<file path="src/rtl/ym3438_write_sched.sv">
// ---------------------------------------------------------------------------
// ym3438_write_sched
//
// Buffers host register writes (bank, address, data) in a FIFO and replays
// each one onto the ym3438 bus pins as an address phase followed by a data
// phase. Each phase drives a write pulse of PULSE cycles, then holds CS high
// for a fixed busy wait, so the host never polls the chip status register.
// With ADDR_CACHE=1, the address phase is skipped when bank and address
// match the last address written.
//
// Ports:
//   MCLK        master clock, rising edge
//   IC          asynchronous active-low reset (shared with the chip IC pin)
//   req_valid   host write request; accepted when req_ready is 1
//   req_ready   FIFO has room (count != DEPTH)
//   req_bank    register bank (0 or 1)
//   req_addr    register address
//   req_data    register data
//   count       FIFO occupancy
//   idle        FIFO empty and scheduler idle
//   ym_cs       chip CS, active low
//   ym_wr       chip WR, active low
//   ym_rd       chip RD, tied high
//   ym_address  chip ADDRESS[1:0] = {bank, data_phase}
//   ym_data     chip DATA_i
// ---------------------------------------------------------------------------
module ym3438_write_sched #(
    parameter int DEPTH      = 8,
    parameter int PULSE      = 4,
    parameter int WAIT_ADDR  = 24,
    parameter int WAIT_DATA  = 192,
    parameter int ADDR_CACHE = 1
) (
    input  logic                   MCLK,
    input  logic                   IC,
    input  logic                   req_valid,
    output logic                   req_ready,
    input  logic                   req_bank,
    input  logic [7:0]             req_addr,
    input  logic [7:0]             req_data,
    output logic [$clog2(DEPTH):0] count,
    output logic                   idle,
    output logic                   ym_cs,
    output logic                   ym_wr,
    output logic                   ym_rd,
    output logic [1:0]             ym_address,
    output logic [7:0]             ym_data
);

    localparam int AW       = $clog2(DEPTH);
    localparam int MAX_AD   = (WAIT_ADDR > WAIT_DATA) ? WAIT_ADDR : WAIT_DATA;
    localparam int MAX_WAIT = (PULSE > MAX_AD) ? PULSE : MAX_AD;
    localparam int CW       = $clog2(MAX_WAIT + 1);
    localparam logic [AW:0] FULL = (AW + 1)'(DEPTH);

    typedef enum logic [3:0] {
        IDLE,
        A_SETUP, A_PULSE, A_HOLD, A_WAIT,
        D_SETUP, D_PULSE, D_HOLD, D_WAIT
    } state_t;

    // FIFO entry layout: {bank, addr[7:0], data[7:0]}
    logic [16:0]   mem [DEPTH];
    logic [AW-1:0] wr_ptr, rd_ptr;
    logic [16:0]   head;
    logic          push, pop, dispatch, cache_hit;

    state_t        state, nxt;
    logic [CW-1:0] cnt, cnt_nxt;

    logic          work_bank;
    logic [7:0]    work_addr, work_data;
    logic          cache_valid, cache_bank;
    logic [7:0]    cache_addr;
    logic          src_bank;
    logic [7:0]    src_addr, src_data;

    assign req_ready = (count != FULL);
    assign push      = req_valid && req_ready;
    assign head      = mem[rd_ptr];
    assign idle      = (state == IDLE) && (count == '0);
    assign ym_rd     = 1'b1;
    assign cache_hit = (ADDR_CACHE != 0) && cache_valid &&
                       ({cache_bank, cache_addr} == head[16:8]);

    // On a pop edge the pins must already show the new entry, so the
    // output decode reads the FIFO head instead of the working registers.
    assign src_bank = pop ? head[16]    : work_bank;
    assign src_addr = pop ? head[15:8]  : work_addr;
    assign src_data = pop ? head[7:0]   : work_data;

    // NOTE: storage has no reset; only the pointers and count define which
    // entries are valid, so clearing the array would buy nothing.
    always_ff @(posedge MCLK) begin
        if (push) mem[wr_ptr] <= {req_bank, req_addr, req_data};
    end

    // NOTE: every register is updated with <= so all flops sample the same
    // pre-edge values regardless of statement order.
    always_ff @(posedge MCLK or negedge IC) begin
        if (!IC) begin
            wr_ptr <= '0;
            rd_ptr <= '0;
            count  <= '0;
        end else begin
            if (push) wr_ptr <= wr_ptr + 1'b1;
            if (pop)  rd_ptr <= rd_ptr + 1'b1;
            case ({push, pop})
                2'b10:   count <= count + 1'b1;
                2'b01:   count <= count - 1'b1;
                default: count <= count;
            endcase
        end
    end

    // Next-state logic. The wait counter is loaded on entry to PULSE/WAIT
    // and a state exits on the cycle it observes zero.
    // NOTE: nxt/cnt_nxt/pop/dispatch get defaults first so no path leaves
    // them unassigned, which would otherwise infer latches.
    always_comb begin
        nxt      = state;
        cnt_nxt  = cnt;
        pop      = 1'b0;
        dispatch = 1'b0;
        case (state)
            IDLE:    dispatch = 1'b1;
            A_SETUP: begin nxt = A_PULSE; cnt_nxt = CW'(PULSE - 1); end
            A_PULSE: if (cnt == '0) nxt = A_HOLD; else cnt_nxt = cnt - 1'b1;
            A_HOLD:  if (WAIT_ADDR == 0) nxt = D_SETUP;
                     else begin nxt = A_WAIT; cnt_nxt = CW'(WAIT_ADDR - 1); end
            A_WAIT:  if (cnt == '0) nxt = D_SETUP; else cnt_nxt = cnt - 1'b1;
            D_SETUP: begin nxt = D_PULSE; cnt_nxt = CW'(PULSE - 1); end
            D_PULSE: if (cnt == '0) nxt = D_HOLD; else cnt_nxt = cnt - 1'b1;
            D_HOLD:  if (WAIT_DATA == 0) dispatch = 1'b1;
                     else begin nxt = D_WAIT; cnt_nxt = CW'(WAIT_DATA - 1); end
            D_WAIT:  if (cnt == '0) dispatch = 1'b1; else cnt_nxt = cnt - 1'b1;
            default: nxt = IDLE;
        endcase
        // Back-to-back writes skip IDLE entirely.
        if (dispatch) begin
            if (count != '0) begin
                pop = 1'b1;
                nxt = cache_hit ? D_SETUP : A_SETUP;
            end else begin
                nxt = IDLE;
            end
        end
    end

    always_ff @(posedge MCLK or negedge IC) begin
        if (!IC) begin
            state       <= IDLE;
            cnt         <= '0;
            work_bank   <= 1'b0;
            work_addr   <= '0;
            work_data   <= '0;
            cache_valid <= 1'b0;
            cache_bank  <= 1'b0;
            cache_addr  <= '0;
            ym_cs       <= 1'b1;
            ym_wr       <= 1'b1;
            ym_address  <= '0;
            ym_data     <= '0;
        end else begin
            state <= nxt;
            cnt   <= cnt_nxt;
            if (pop) begin
                work_bank <= head[16];
                work_addr <= head[15:8];
                work_data <= head[7:0];
            end
            // The chip has latched the address once A_HOLD completes.
            if (state == A_HOLD) begin
                cache_valid <= 1'b1;
                cache_bank  <= work_bank;
                cache_addr  <= work_addr;
            end
            ym_cs <= !(nxt inside {A_SETUP, A_PULSE, A_HOLD, D_SETUP, D_PULSE, D_HOLD});
            ym_wr <= !(nxt inside {A_PULSE, D_PULSE});
            case (nxt)
                A_SETUP, A_PULSE, A_HOLD, A_WAIT: begin
                    ym_address <= {src_bank, 1'b0};
                    ym_data    <= src_addr;
                end
                D_SETUP, D_PULSE, D_HOLD, D_WAIT: begin
                    ym_address <= {src_bank, 1'b1};
                    ym_data    <= src_data;
                end
                default: ;  // IDLE: bus keeps its last value
            endcase
        end
    end

endmodule

</file>
<file path="config.mk">
export PLATFORM = asap7
export DESIGN_NAME = ym3438_write_sched
export DESIGN_NICKNAME = d
export VERILOG_FILES = /design/src/rtl/ym3438_write_sched.sv
export SDC_FILE = /design/constraint.sdc
export NUM_CORES = 1
export LEC_CHECK = 0
export ABC_AREA = 1
export BUFFER_PORTS_ARGS = -buffer_cell BUFx2_ASAP7_75t_R
export CORE_MARGIN = 1
export CORE_UTILIZATION = 62
export CORNER = BC
export DETAILED_ROUTE_END_ITERATION = 6
export PLACE_DENSITY_LB_ADDON = 0.15
export SLEW_MARGIN = 40
export SYNTH_ARGS = -nofsm -noshare
export SYNTH_HDL_FRONTEND = slang
export SYNTH_SLANG_ARGS = --single-unit
</file>
<file path="constraint.sdc">
# times in ps, capacitances in fF
create_clock -name MCLK -period 370 [get_ports MCLK]
set_clock_uncertainty 20 [all_clocks]
set_input_delay 74 -clock MCLK [delete_from_list [all_inputs] [get_ports MCLK]]
set_output_delay 74 -clock MCLK [all_outputs]
set_load 3 [all_outputs]
</file>
==> run_results.csv, run 1 <==
group,metric,value,unit
floorplanning,start_util,63.4,%
setup_path,critPathKind,"flip-flop to flip-flop",
clock_tree,cts_tree,"done",
sta,timing.final.ws_setup,26.0,ps
setup_path,r2r_start,"rd_ptr[1]$_DFFE_PN0P_",
detailed_routing,vias,10000,
sta,timing.final.crit_share,93.0,%
floorplanning,die_area,312,um^2
global_route,grt_max_degree,43,
global_route,grt_pass1_vias,9175,
setup_path,crit_family,"simple AND/OR/NAND/NOR gates",
power_and_ir_drop,seqPwrFrac,32.5,%
detailed_routing,first_iter_violations,195,
clock_tree,clock_path_buffers,2,
detailed_routing,drtAntennaViolNets,0,
setup_path,slowest_stage,"DFFASRHQNx1",
power_and_ir_drop,peakVddDrop,10.3,mV
floorplanning,die_w,17.7,um
sta,slew_viol_final,0,
clock_tree,insertion_delay,68,ps
synth,synth_cell_types,36,
setup_path,cp.arrival,372,ps
synth,synth_ff_type,"DFFHQNx1",
detailed_routing,routed_via_density,7.01,
global_route,grt_pass1_wl,4500,um
detailed_routing,drt_wl_total,2760,um
synth,avgSynthCellArea,0.125,um^2
detailed_routing,firstDrtPassIters,4,
setup_path,max_stage_delay,60,ps
setup_path,crit_path_start,"rd_ptr[1]$_DFFE_PN0P_",
clock_tree,htree_levels,4,
run,drv_cap,0,
synth,netlist_instances,1215,
placed_design,gp_congestion,0.580,
floorplanning,die_y,17.7,um
finish,area_delta_synth_final,8.37,%
sta,tightest_slew,154,ps
min_path,hp-class,"input port to flip-flop",
detailed_routing,dr_wl_m4,284,um
sta,hold_violations,0,
setup_path,rrSetupSlack,26,ps
sta,timing.slew.headroom,51.9,%
setup_path,cp_data_required_time,398,ps
sta,fin_tns_setup,0,ps
finish,layout-drive-gt1-share,19.2,%
finish,insertedDiodeCount,0,
finish,nNetsFinal,1322,
setup_path,cp-end-kind,"flip-flop",
sta,finalSetupViolations,0,
global_route,overflow,0,
power_and_ir_drop,switching_share,42.4,%
setup_path,path_buf_inv,2,
clock_tree,path_clk_slew,17,ps
clock_tree,clock_sinks,197,
detailed_routing,wl_m2,1140,um
setup_path,crit_chain,"INVx2, BUFx3, OA21x2, OAI21x1, NAND2x1, XOR2x2, NOR2x1, NAND2x1, OAI21x1, NOR2x2, AND2x2, AOI21x1",
finish,utilization,68.7,%
setup_path,path_max_fanout,18,
clock_tree,root_buffer,"BUFx4",
floorplanning,io_pins,39,
floorplanning,rows,57,
synth,syn-cell-area,152,um^2
power_and_ir_drop,clkPwrFrac,13.5,%
synth,synth_seq_cells,197,
placed_design,place_ws,21.2,ps
sta,fmax,2910,MHz
clock_tree,numCtsBuffers,17,
sta,rsz0062_at_grt,"false",
placed_design,io_buffers,37,
global_route,grt.total_usage,11.3,%
run_status,status,"finished, final reports clean",
synth,synth_seq_area_share,41.3,%
setup_path,crit_path_start_kind,"flip-flop",
placed_design,dpl.hpwl,2000,um
power_and_ir_drop,cell_internal_pwr,0.00295,W
power_and_ir_drop,p_leak,88.5,nW
synth,async_flop_share,31.0,%
detailed_routing,drcViolationCount,0,
power_and_ir_drop,powerDensity,31100,nW/um^2
clock_tree,cts_hold_buf,0,
sta,min_period,344,ps
power_and_ir_drop,switchingPower,0.00218,W
min_path,min_from,"req_addr[7]",
synth,synth_warnings,1,
floorplanning,core,240,um^2
sta,timing.hold.ws,3.12,ps
detailed_routing,wl_per_cell,1.93,um
power_and_ir_drop,p_comb_share,53.9,%
detailed_routing,m3WireLength,1300,um
==> worst register-to-register path, stage by stage, from the launching register on <==
cell	delay, ps
DFFASRHQNx1	60
INVx2	24
BUFx3	37
OA21x2	24
OAI21x1	11
NAND2x1	19
XOR2x2	23
NOR2x1	9
NAND2x1	8
OAI21x1	19
NOR2x2	33
AND2x2	34
AOI21x1	9
==> path summary, 6_finish.rpt <==
check                                                 end  depth (start not counted)
worst min register to register  ym_address[0]$_DFFE_PN0P_                          1
worst max register to register     ym_data[4]$_DFFE_PN0P_                         12
min in group asynchronous              cnt[5]$_DFFE_PN0P_                          1
worst max-delay path               ym_data[4]$_DFFE_PN0P_                         12
worst min-delay path                 mem[5][15]$_DFFE_PP_                          2
max in group asynchronous           rd_ptr[0]$_DFFE_PN0P_                          2
==> registers in the layout (all words and copies together) (netlist names) <==
name / cells
mem: 136
ym_data: 8
cache_valid: 1
work_addr: 8
ym_cs: 1
cnt: 8
rd_ptr: 3
state: 4
cache_bank: 1
work_data: 8
ym_wr: 1
count: 4
ym_address: 2
work_bank: 1
wr_ptr: 3
cache_addr: 8
==> metrics by stage <==
stage                     instance area, um^2  instances  power (W)
after global routing                      165       1428    0.00530
after global placement                    158       1395    0.00442
after floorplan                           155       1276    0.00422
after detailed placement                  158       1395    0.00445
after CTS                                 165       1426    0.00512
final                                     165       1428    0.00513
==> cell families after synthesis <==
family                 share of synthesized area (%)
AND/OR/NAND/NOR                                 21.7
buffers and inverters                           9.93
AO/OA/AOI/OAI                                   25.5
XOR/XNOR                                        1.58
flip-flops                                      41.3
other                                         0.0287
==> power groups by stage <==
stage | clock [W] | combinational (W) | sequential [W]
final | 0.000695 | 0.00277 | 0.00167
after global routing | 0.000719 | 0.00290 | 0.00169
after CTS | 0.000695 | 0.00275 | 0.00168
after detailed placement | 0 | 0.00275 | 0.00170
after global placement | 0 | 0.00272 | 0.00170
after floorplan | 0 | 0.00256 | 0.00167
==> synthesized netlist by cell type, types with 2 or more instances <==
library cell,count,share of area [%]
AND2x2,24,1.4
AND2x4,3,0.29
AND3x1,12,0.69
AO21x1,140,8.0
AO221x1,3,0.29
AO22x1,16,1.4
AOI21x1,60,4.6
BUFx12f,5,0.86
BUFx2,45,2.2
BUFx3,4,0.23
BUFx4f,4,0.31
BUFx6f,4,0.38
DFFASRHQNx1,61,15
DFFHQNx1,136,26
INVx1,198,5.7
INVx2,2,0.077
NAND2x1,108,6.2
NAND3x1,9,0.95
NOR2x1,190,11
NOR2x2,4,0.38
NOR3x1,4,0.42
OA21x2,97,6.5
OAI21x1,54,4.1
OAI22x1,2,0.19
OR2x2,3,0.17
OR4x1,3,0.20
XOR2x2,15,1.6
==> cell usage in the layout, fill, tap and decap left out, types with 3 or more instances in the layout <==
cell type and count:
AO22x1 16, TIEHIx1 62, OR2x2 3, NOR2x2 4
DFFASRHQNx1 61, BUFx2 37, CKINVDCx8 3, BUFx6f 4
AND2x4 3, OR4x1 3, BUFx3 30, OAI21x1 54
INVx1 198, AO21x1 140, AOI21x1 60, NOR3x1 4
NOR2x1 190, AND2x2 24, AND3x1 12, BUFx10 16
AO221x1 3, XOR2x2 15, NAND3x1 9, INVx5 3
DFFHQNx1 136, OA21x2 97, NAND2x1 108
==> cell type report <==
cell class | instances | area [um^2]
clock buffer | 18 | 3.81
tie | 62 | 2.71
sequential | 197 | 62.8
timing repair buffer | 71 | 5.90
fill | 1307 | 75.3
multi-input combinational | 752 | 74.2
tap | 114 | 3.32
clock inverter | 13 | 3.25
inverter | 201 | 8.89
==> layer usage <==
layer	part of all wire (%)	GRT usage, %
M2	41	29.2
M3	47	21.6
M4	10	2.65
M5	1.4	1.79
M6	0	0
M7	0	0
==> timing repair <==
action,CTS,global route
resized for setup,0,0
setup buffers,0,2
endpoints found under the setup margin,0,5
No activity file was read; power rests on OpenSTA's default activity.
==> inputs of run 2 (changes only) <==
--- a/config.mk
+++ b/config.mk
@@ -8,8 +8,9 @@
 export ABC_AREA = 1
 export BUFFER_PORTS_ARGS = -buffer_cell BUFx2_ASAP7_75t_R
 export CORE_MARGIN = 1
-export CORE_UTILIZATION = 62
+export CORE_UTILIZATION = 35
 export CORNER = BC
+export CTS_BUF_LIST = BUFx4_ASAP7_75t_R
 export DETAILED_ROUTE_END_ITERATION = 6
 export PLACE_DENSITY_LB_ADDON = 0.15
 export SLEW_MARGIN = 40
==> run_results.csv, run 2 (synthesis gave the netlist of run 1 again) <==
group,metric,value,unit
floorplanning,die_y,22.9,um
floorplanning,rows,76,
clock_tree,clock_path_buffers,2,
sta,hold_violations,0,
setup_path,crit_family,"simple AND/OR/NAND/NOR gates",
detailed_routing,drcViolationCount,0,
min_path,min_from,"req_addr[7]",
global_route,grt_pass1_vias,8697,
detailed_routing,drt_wl_total,3120,um
sta,timing.final.crit_share,93.1,%
global_route,grt_pass1_wl,4830,um
detailed_routing,firstDrtPassIters,3,
floorplanning,die_w,22.9,um
power_and_ir_drop,peakVddDrop,7.83,mV
sta,fmax,2900,MHz
floorplanning,start_util,35.7,%
clock_tree,htree_levels,4,
placed_design,io_buffers,37,
clock_tree,path_clk_slew,24,ps
clock_tree,cts_setup_buffers,0,
clock_tree,clock_sinks,197,
run,drv_cap,0,
sta,min_period,344,ps
sta,slew_viol_final,0,
global_route,grt.total_usage,7.36,%
finish,regArea,62.8,um^2
setup_path,crit_chain,"INVx2, BUFx6f, OA21x2, OAI21x1, NAND2x1, XOR2x2, NOR2x1, NAND2x1, OAI21x1, NOR2x2, AND2x2, AOI21x1",
finish,layout-drive-gt1-share,18.9,%
min_path,hold_end,"mem[5][15]$_DFFE_PP_",
sta,timing.slew.headroom,53.5,%
finish,area_delta_synth_final,6.47,%
setup_path,reg2reg_depth,12,
placed_design,gp_congestion,0.550,
setup_path,crit_path_start_kind,"flip-flop",
floorplanning,io_pins,39,
global_route,overflow,0,
clock_tree,root_buffer,"BUFx4",
clock_tree,cts_resized,0,
sta,fin_tns_setup,0,ps
detailed_routing,vias,9704,
floorplanning,core,427,um^2
sta,finalSetupViolations,0,
setup_path,path_max_fanout,18,
finish,final_cell_mix,"198 x INVx1, 190 x NOR2x1, 140 x AO21x1",
placed_design,place_ws,26.1,ps
power_and_ir_drop,powerDensity,30200,nW/um^2
power_and_ir_drop,finalPower,0.00489,W
finish,nNetsFinal,1316,
detailed_routing,first_iter_violations,246,
finish,largest-register,"mem",
clock_tree,insertion_delay,62,ps
finish,largest_reg_flops,136,
sta,timing.final.ws_setup,25.5,ps
detailed_routing,wl_per_cell,2.14,um
detailed_routing,routed_via_density,6.64,
finish,nFillCells,2227,
floorplanning,die_area,522,um^2
finish,layout_commonest_cell,"INVx1",
setup_path,max_stage_delay,66,ps
setup_path,path_buf_inv,2,
placed_design,dpl.hpwl,2220,um
setup_path,r2r_start,"rd_ptr[1]$_DFFE_PN0P_",
detailed_routing,drtAntennaViolNets,0,
setup_path,rrSetupSlack,26,ps
clock_tree,numCtsBuffers,17,
sta,tightest_slew,149,ps
clock_tree,cts_hold_buf,0,
finish,multi_input_area,74.2,um^2
setup_path,critPathKind,"flip-flop to flip-flop",
setup_path,cp.arrival,372,ps
clock_tree,cts_tree,"done",
global_route,grt_max_degree,37,
setup_path,cp-end-kind,"flip-flop",
setup_path,slowest_stage,"DFFASRHQNx1",
setup_path,r2r_end,"ym_data[4]$_DFFE_PN0P_",
finish,postLayoutCellArea,162,um^2
placed_design,post_dp_cell_area,159,um^2
finish,insertedDiodeCount,0,
min_path,worstHoldPathCells,2,
power_and_ir_drop,p_leak,85.3,nW
setup_path,cp_data_required_time,397,ps
run_status,status,"finished, final reports clean",
min_path,hp-class,"input port to flip-flop",
sta,rsz0062_at_grt,"false",
## run 2: area by class of cell
type	count	share of cell area (%)
Multi-Input combinational cell	752	45.8
Sequential cell	197	38.8
Inverter	201	5.49
Timing Repair Buffer	65	3.47
Tap cell	152	2.74
Tie cell	62	1.67
Clock buffer	18	1.13
Clock inverter	14	0.927
## run 2: metal layers
layer	vias to the layer above	wire [um]	global-route usage, %
M1	3928	-	-
M2	5493	1510	19.3
M3	250	1430	13.7
M4	33	145	1.79
M5	0	37	1.30
M6	0	0	0
M7	-	0	0
## run 2: how the worst max path moves through the flow
| stage | startpoint | to | slack [ps] | depth (start not counted) |
|---|---|---|---|---|
| 3_3_place_gp | rd_ptr[0]$_DFFE_PN0P_ | ym_data[5]$_DFFE_PN0P_ | 30 | 14 |
| 6_report | rd_ptr[1]$_DFFE_PN0P_ | ym_data[4]$_DFFE_PN0P_ | 26 | 12 |
| 4_1_cts | rd_ptr[0]$_DFFE_PN0P_ | ym_data[6]$_DFFE_PN0P_ | 21 | 12 |
| 2_1_floorplan | rd_ptr[1]$_DFFE_PN0P_ | ym_data[0]$_DFFE_PN0P_ | 76 | 13 |
| 3_5_place_dp | rd_ptr[0]$_DFFE_PN0P_ | ym_data[5]$_DFFE_PN0P_ | 26 | 12 |
| 5_1_grt | rd_ptr[1]$_DFFE_PN0P_ | ym_data[0]$_DFFE_PN0P_ | 10 | 12 |
## run 2: power by group
part | internal [W] | total, W | switching [W]
combinational | 0.00117 | 0.00277 | 0.00160
sequential | 0.00144 | 0.00166 | 0.000218
clock | 0.000143 | 0.000453 | 0.000310
total | 0.00276 | 0.00489 | 0.00213
## run 2: stage by stage
step / util [%] / std cells / hold WS, ps
global route: 38.0 / 1461 / 2.29
CTS: 37.9 / 1460 / 4.83
floorplan: - / 1276 / 16.0
global placement: 37.2 / 1428 / 17.9
detailed placement: 37.2 / 1428 / 17.3
finish: 38.0 / 1461 / 8.43
## run 2: worst reg2reg max path: stages, from the launching register on
cell,delay [ps]
DFFASRHQNx1,66
INVx2,28
BUFx6f,29
OA21x2,24
OAI21x1,11
NAND2x1,18
XOR2x2,23
NOR2x1,9
NAND2x1,8
OAI21x1,19
NOR2x2,32
AND2x2,35
AOI21x1,9
==> inputs of run 3 (changes only) <==
--- a/config.mk
+++ b/config.mk
@@ -5,7 +5,6 @@
 export SDC_FILE = /design/constraint.sdc
 export NUM_CORES = 1
 export LEC_CHECK = 0
-export ABC_AREA = 1
 export BUFFER_PORTS_ARGS = -buffer_cell BUFx2_ASAP7_75t_R
 export CORE_MARGIN = 1
 export CORE_UTILIZATION = 35
==> run_results.csv, run 3 <==
group,metric,value,unit
run_status,status,"finished, final reports clean",
setup_path,max_stage_delay,59,ps
floorplanning,die_y,21.6,um
finish,layout_commonest_cell,"AO21x1",
clock_tree,root_buffer,"BUFx4",
sta,slew_viol_final,0,
global_route,grt_max_degree,49,
finish,layout-drive-gt1-share,25.4,%
finish,fin_cells,1212,
setup_path,path_buf_inv,1,
sta,timing.final.crit_share,91.9,%
setup_path,critPathKind,"flip-flop to flip-flop",
placed_design,post_dp_cell_area,142,um^2
synth,synth_top_cell_area_share,29.4,%
detailed_routing,wl_per_cell,2.31,um
run,drv_cap,0,
global_route,overflow,0,
power_and_ir_drop,powerDensity,21200,nW/um^2
sta,min_period,340,ps
sta,tightest_slew,120,ps
clock_tree,clock_sinks,197,
synth,yosysMostFrequentCell,"AO21x1",
synth,synth_warnings,1,
detailed_routing,drtAntennaViolNets,0,
finish,final_cell_mix,"191 x AO21x1, 143 x NOR2x1, 136 x DFFHQNx1",
setup_path,cp-end-kind,"flip-flop",
setup_path,crit_chain,"AND5x2, AND3x2, AOI21x1, OR3x2, BUFx3, OR3x1, OAI21x1, AO21x1, AO222x2, AO21x2",
floorplanning,io_pins,39,
sta,fmax,2940,MHz
detailed_routing,vias,8551,
floorplanning,core,381,um^2
finish,nNetsFinal,1076,
finish,insertedDiodeCount,0,
synth,async_flop_share,31.0,%
synth,synth_cell_types,40,
sta,timing.final.ws_setup,30.0,ps
synth,ys_top_cells_by_count,"191 x AO21x1, 143 x NOR2x1, 136 x DFFHQNx1",
detailed_routing,drcViolationCount,0,
setup_path,crit_family,"simple AND/OR/NAND/NOR gates",
global_route,grt_pass1_vias,7760,
floorplanning,start_util,35.4,%
clock_tree,cts_tree,"done",
finish,postLayoutCellArea,145,um^2
clock_tree,clock_path_buffers,2,
global_route,grt_pass1_wl,4300,um
finish,area_delta_synth_final,7.32,%
global_route,grt.total_usage,7.47,%
clock_tree,path_clk_slew,22,ps
power_and_ir_drop,p_leak,86.9,nW
synth,synth_ff_type,"DFFHQNx1",
floorplanning,rows,72,
detailed_routing,firstDrtPassIters,4,
detailed_routing,routed_via_density,7.06,
placed_design,dp.cells,1180,
setup_path,crit_path_start_kind,"flip-flop",
power_and_ir_drop,peakVddDrop,3.85,mV
setup_path,cp_data_required_time,396,ps
synth,netlist_instances,979,
sta,finalSetupViolations,0,
synth,synth_seq_area_share,46.6,%
clock_tree,insertion_delay,61,ps
setup_path,slowest_stage,"DFFASRHQNx1",
clock_tree,cts_resized,0,
setup_path,path_max_fanout,29,
synth,syn-cell-area,135,um^2
placed_design,io_buffers,37,
finish,utilization,38.0,%
detailed_routing,first_iter_violations,189,
synth,synth_top_area_cell,"DFFHQNx1",
clock_tree,htree_levels,4,
sta,hold_violations,0,
placed_design,place_ws,37.7,ps
finish,largest-register,"mem",
floorplanning,die_w,21.6,um
synth,synth_seq_cells,197,
synth,synth_top_cells_by_area,"DFFHQNx1 29%, DFFASRHQNx1 17%, AO21x1 12%, NOR2x1 9.3%, AND2x2 4.0%",
setup_path,cp.arrival,366,ps
min_path,hp-class,"input port to asynchronous set/reset pin",
sta,timing.slew.headroom,62.4,%
detailed_routing,drt_wl_total,2800,um
synth,avgSynthCellArea,0.138,um^2
clock_tree,numCtsBuffers,17,
placed_design,dpl.hpwl,1880,um
sta,rsz0062_at_grt,"false",
floorplanning,die_area,468,um^2
finish,largest_reg_flops,136,
sta,fin_tns_setup,0,ps
placed_design,gp_congestion,0.549,
run 3: power by group:
part	leakage (nW)	total, W	switching, W	internal (W)
sequential	28.5	0.00155	0.000237	0.00132
clock	2.09	0.000423	0.000291	0.000132
combinational	56.4	0.00110	0.000447	0.000651
total	86.9	0.00307	0.000974	0.00210
run 3: final timing paths:
path | endpoint | slack (ps) | depth (start not counted) | from
setup / recovery | ym_data[1]$_DFFE_PN0P_ | 30 | 10 | cnt[0]$_DFFE_PN0P_
hold / removal | cnt[5]$_DFFE_PN0P_ | 13 | 2 | IC
setup reg to reg | ym_data[1]$_DFFE_PN0P_ | 30 | 10 | cnt[0]$_DFFE_PN0P_
hold reg to reg | cache_valid$_DFFE_PN0P_ | 18 | 1 | cache_valid$_DFFE_PN0P_
max in group asynchronous | work_data[6]$_DFF_PN0_ | 231 | 3 | IC
min in group MCLK | mem[1][7]$_DFFE_PP_ | 14 | 2 | req_data[7]
run 3: kinds of logic (layout without fill, tap and decap cells):
group	after synthesis	after routing	synth area share, %
simple gates	339	339	22.7
compound gates	304	304	22.7
flops	197	197	46.6
buf+inv	120	148	5.79
xor+xnor	18	18	2.14
other cells	1	62	0.0324
run 3: what timing repair did:
action / 4_1_cts / 5_1_grt
hold endpoints to repair: 0 / 3
setup buffers: 0 / 0
hold buffers: 0 / 1
run 3: cell type report:
type / count / area [um^2]
inverters: 52 / 2.33
well taps: 144 / 4.20
clock inverters: 14 / 1.33
multi-input cells: 661 / 64.2
fillers: 1863 / 236
repair buffers: 65 / 5.42
tie cells: 62 / 2.71
clock buffers: 17 / 1.74
flip-flops and latches: 197 / 62.8
run 3: stage by stage:
step	hold slack (ps)	power, W
after global routing	8.50	0.00319
after global placement	17.3	0.00268
after CTS	0.0426	0.00309
after floorplan	16.0	0.00256
final	13.5	0.00307
after detailed placement	17.9	0.00268
run 3: routing by layer:
metal  share of wire [%]  routed length (um)  track usage, %  vias up
M7                     0                   0               0        -
M6                     0                   0               0        0
M5                   1.4                  39            1.48        0
M4                   5.5                 153            1.92       40
M3                    47                1320            14.4      263
M2                    46                1280            18.7     4852
M1                     -                   -               -     3396
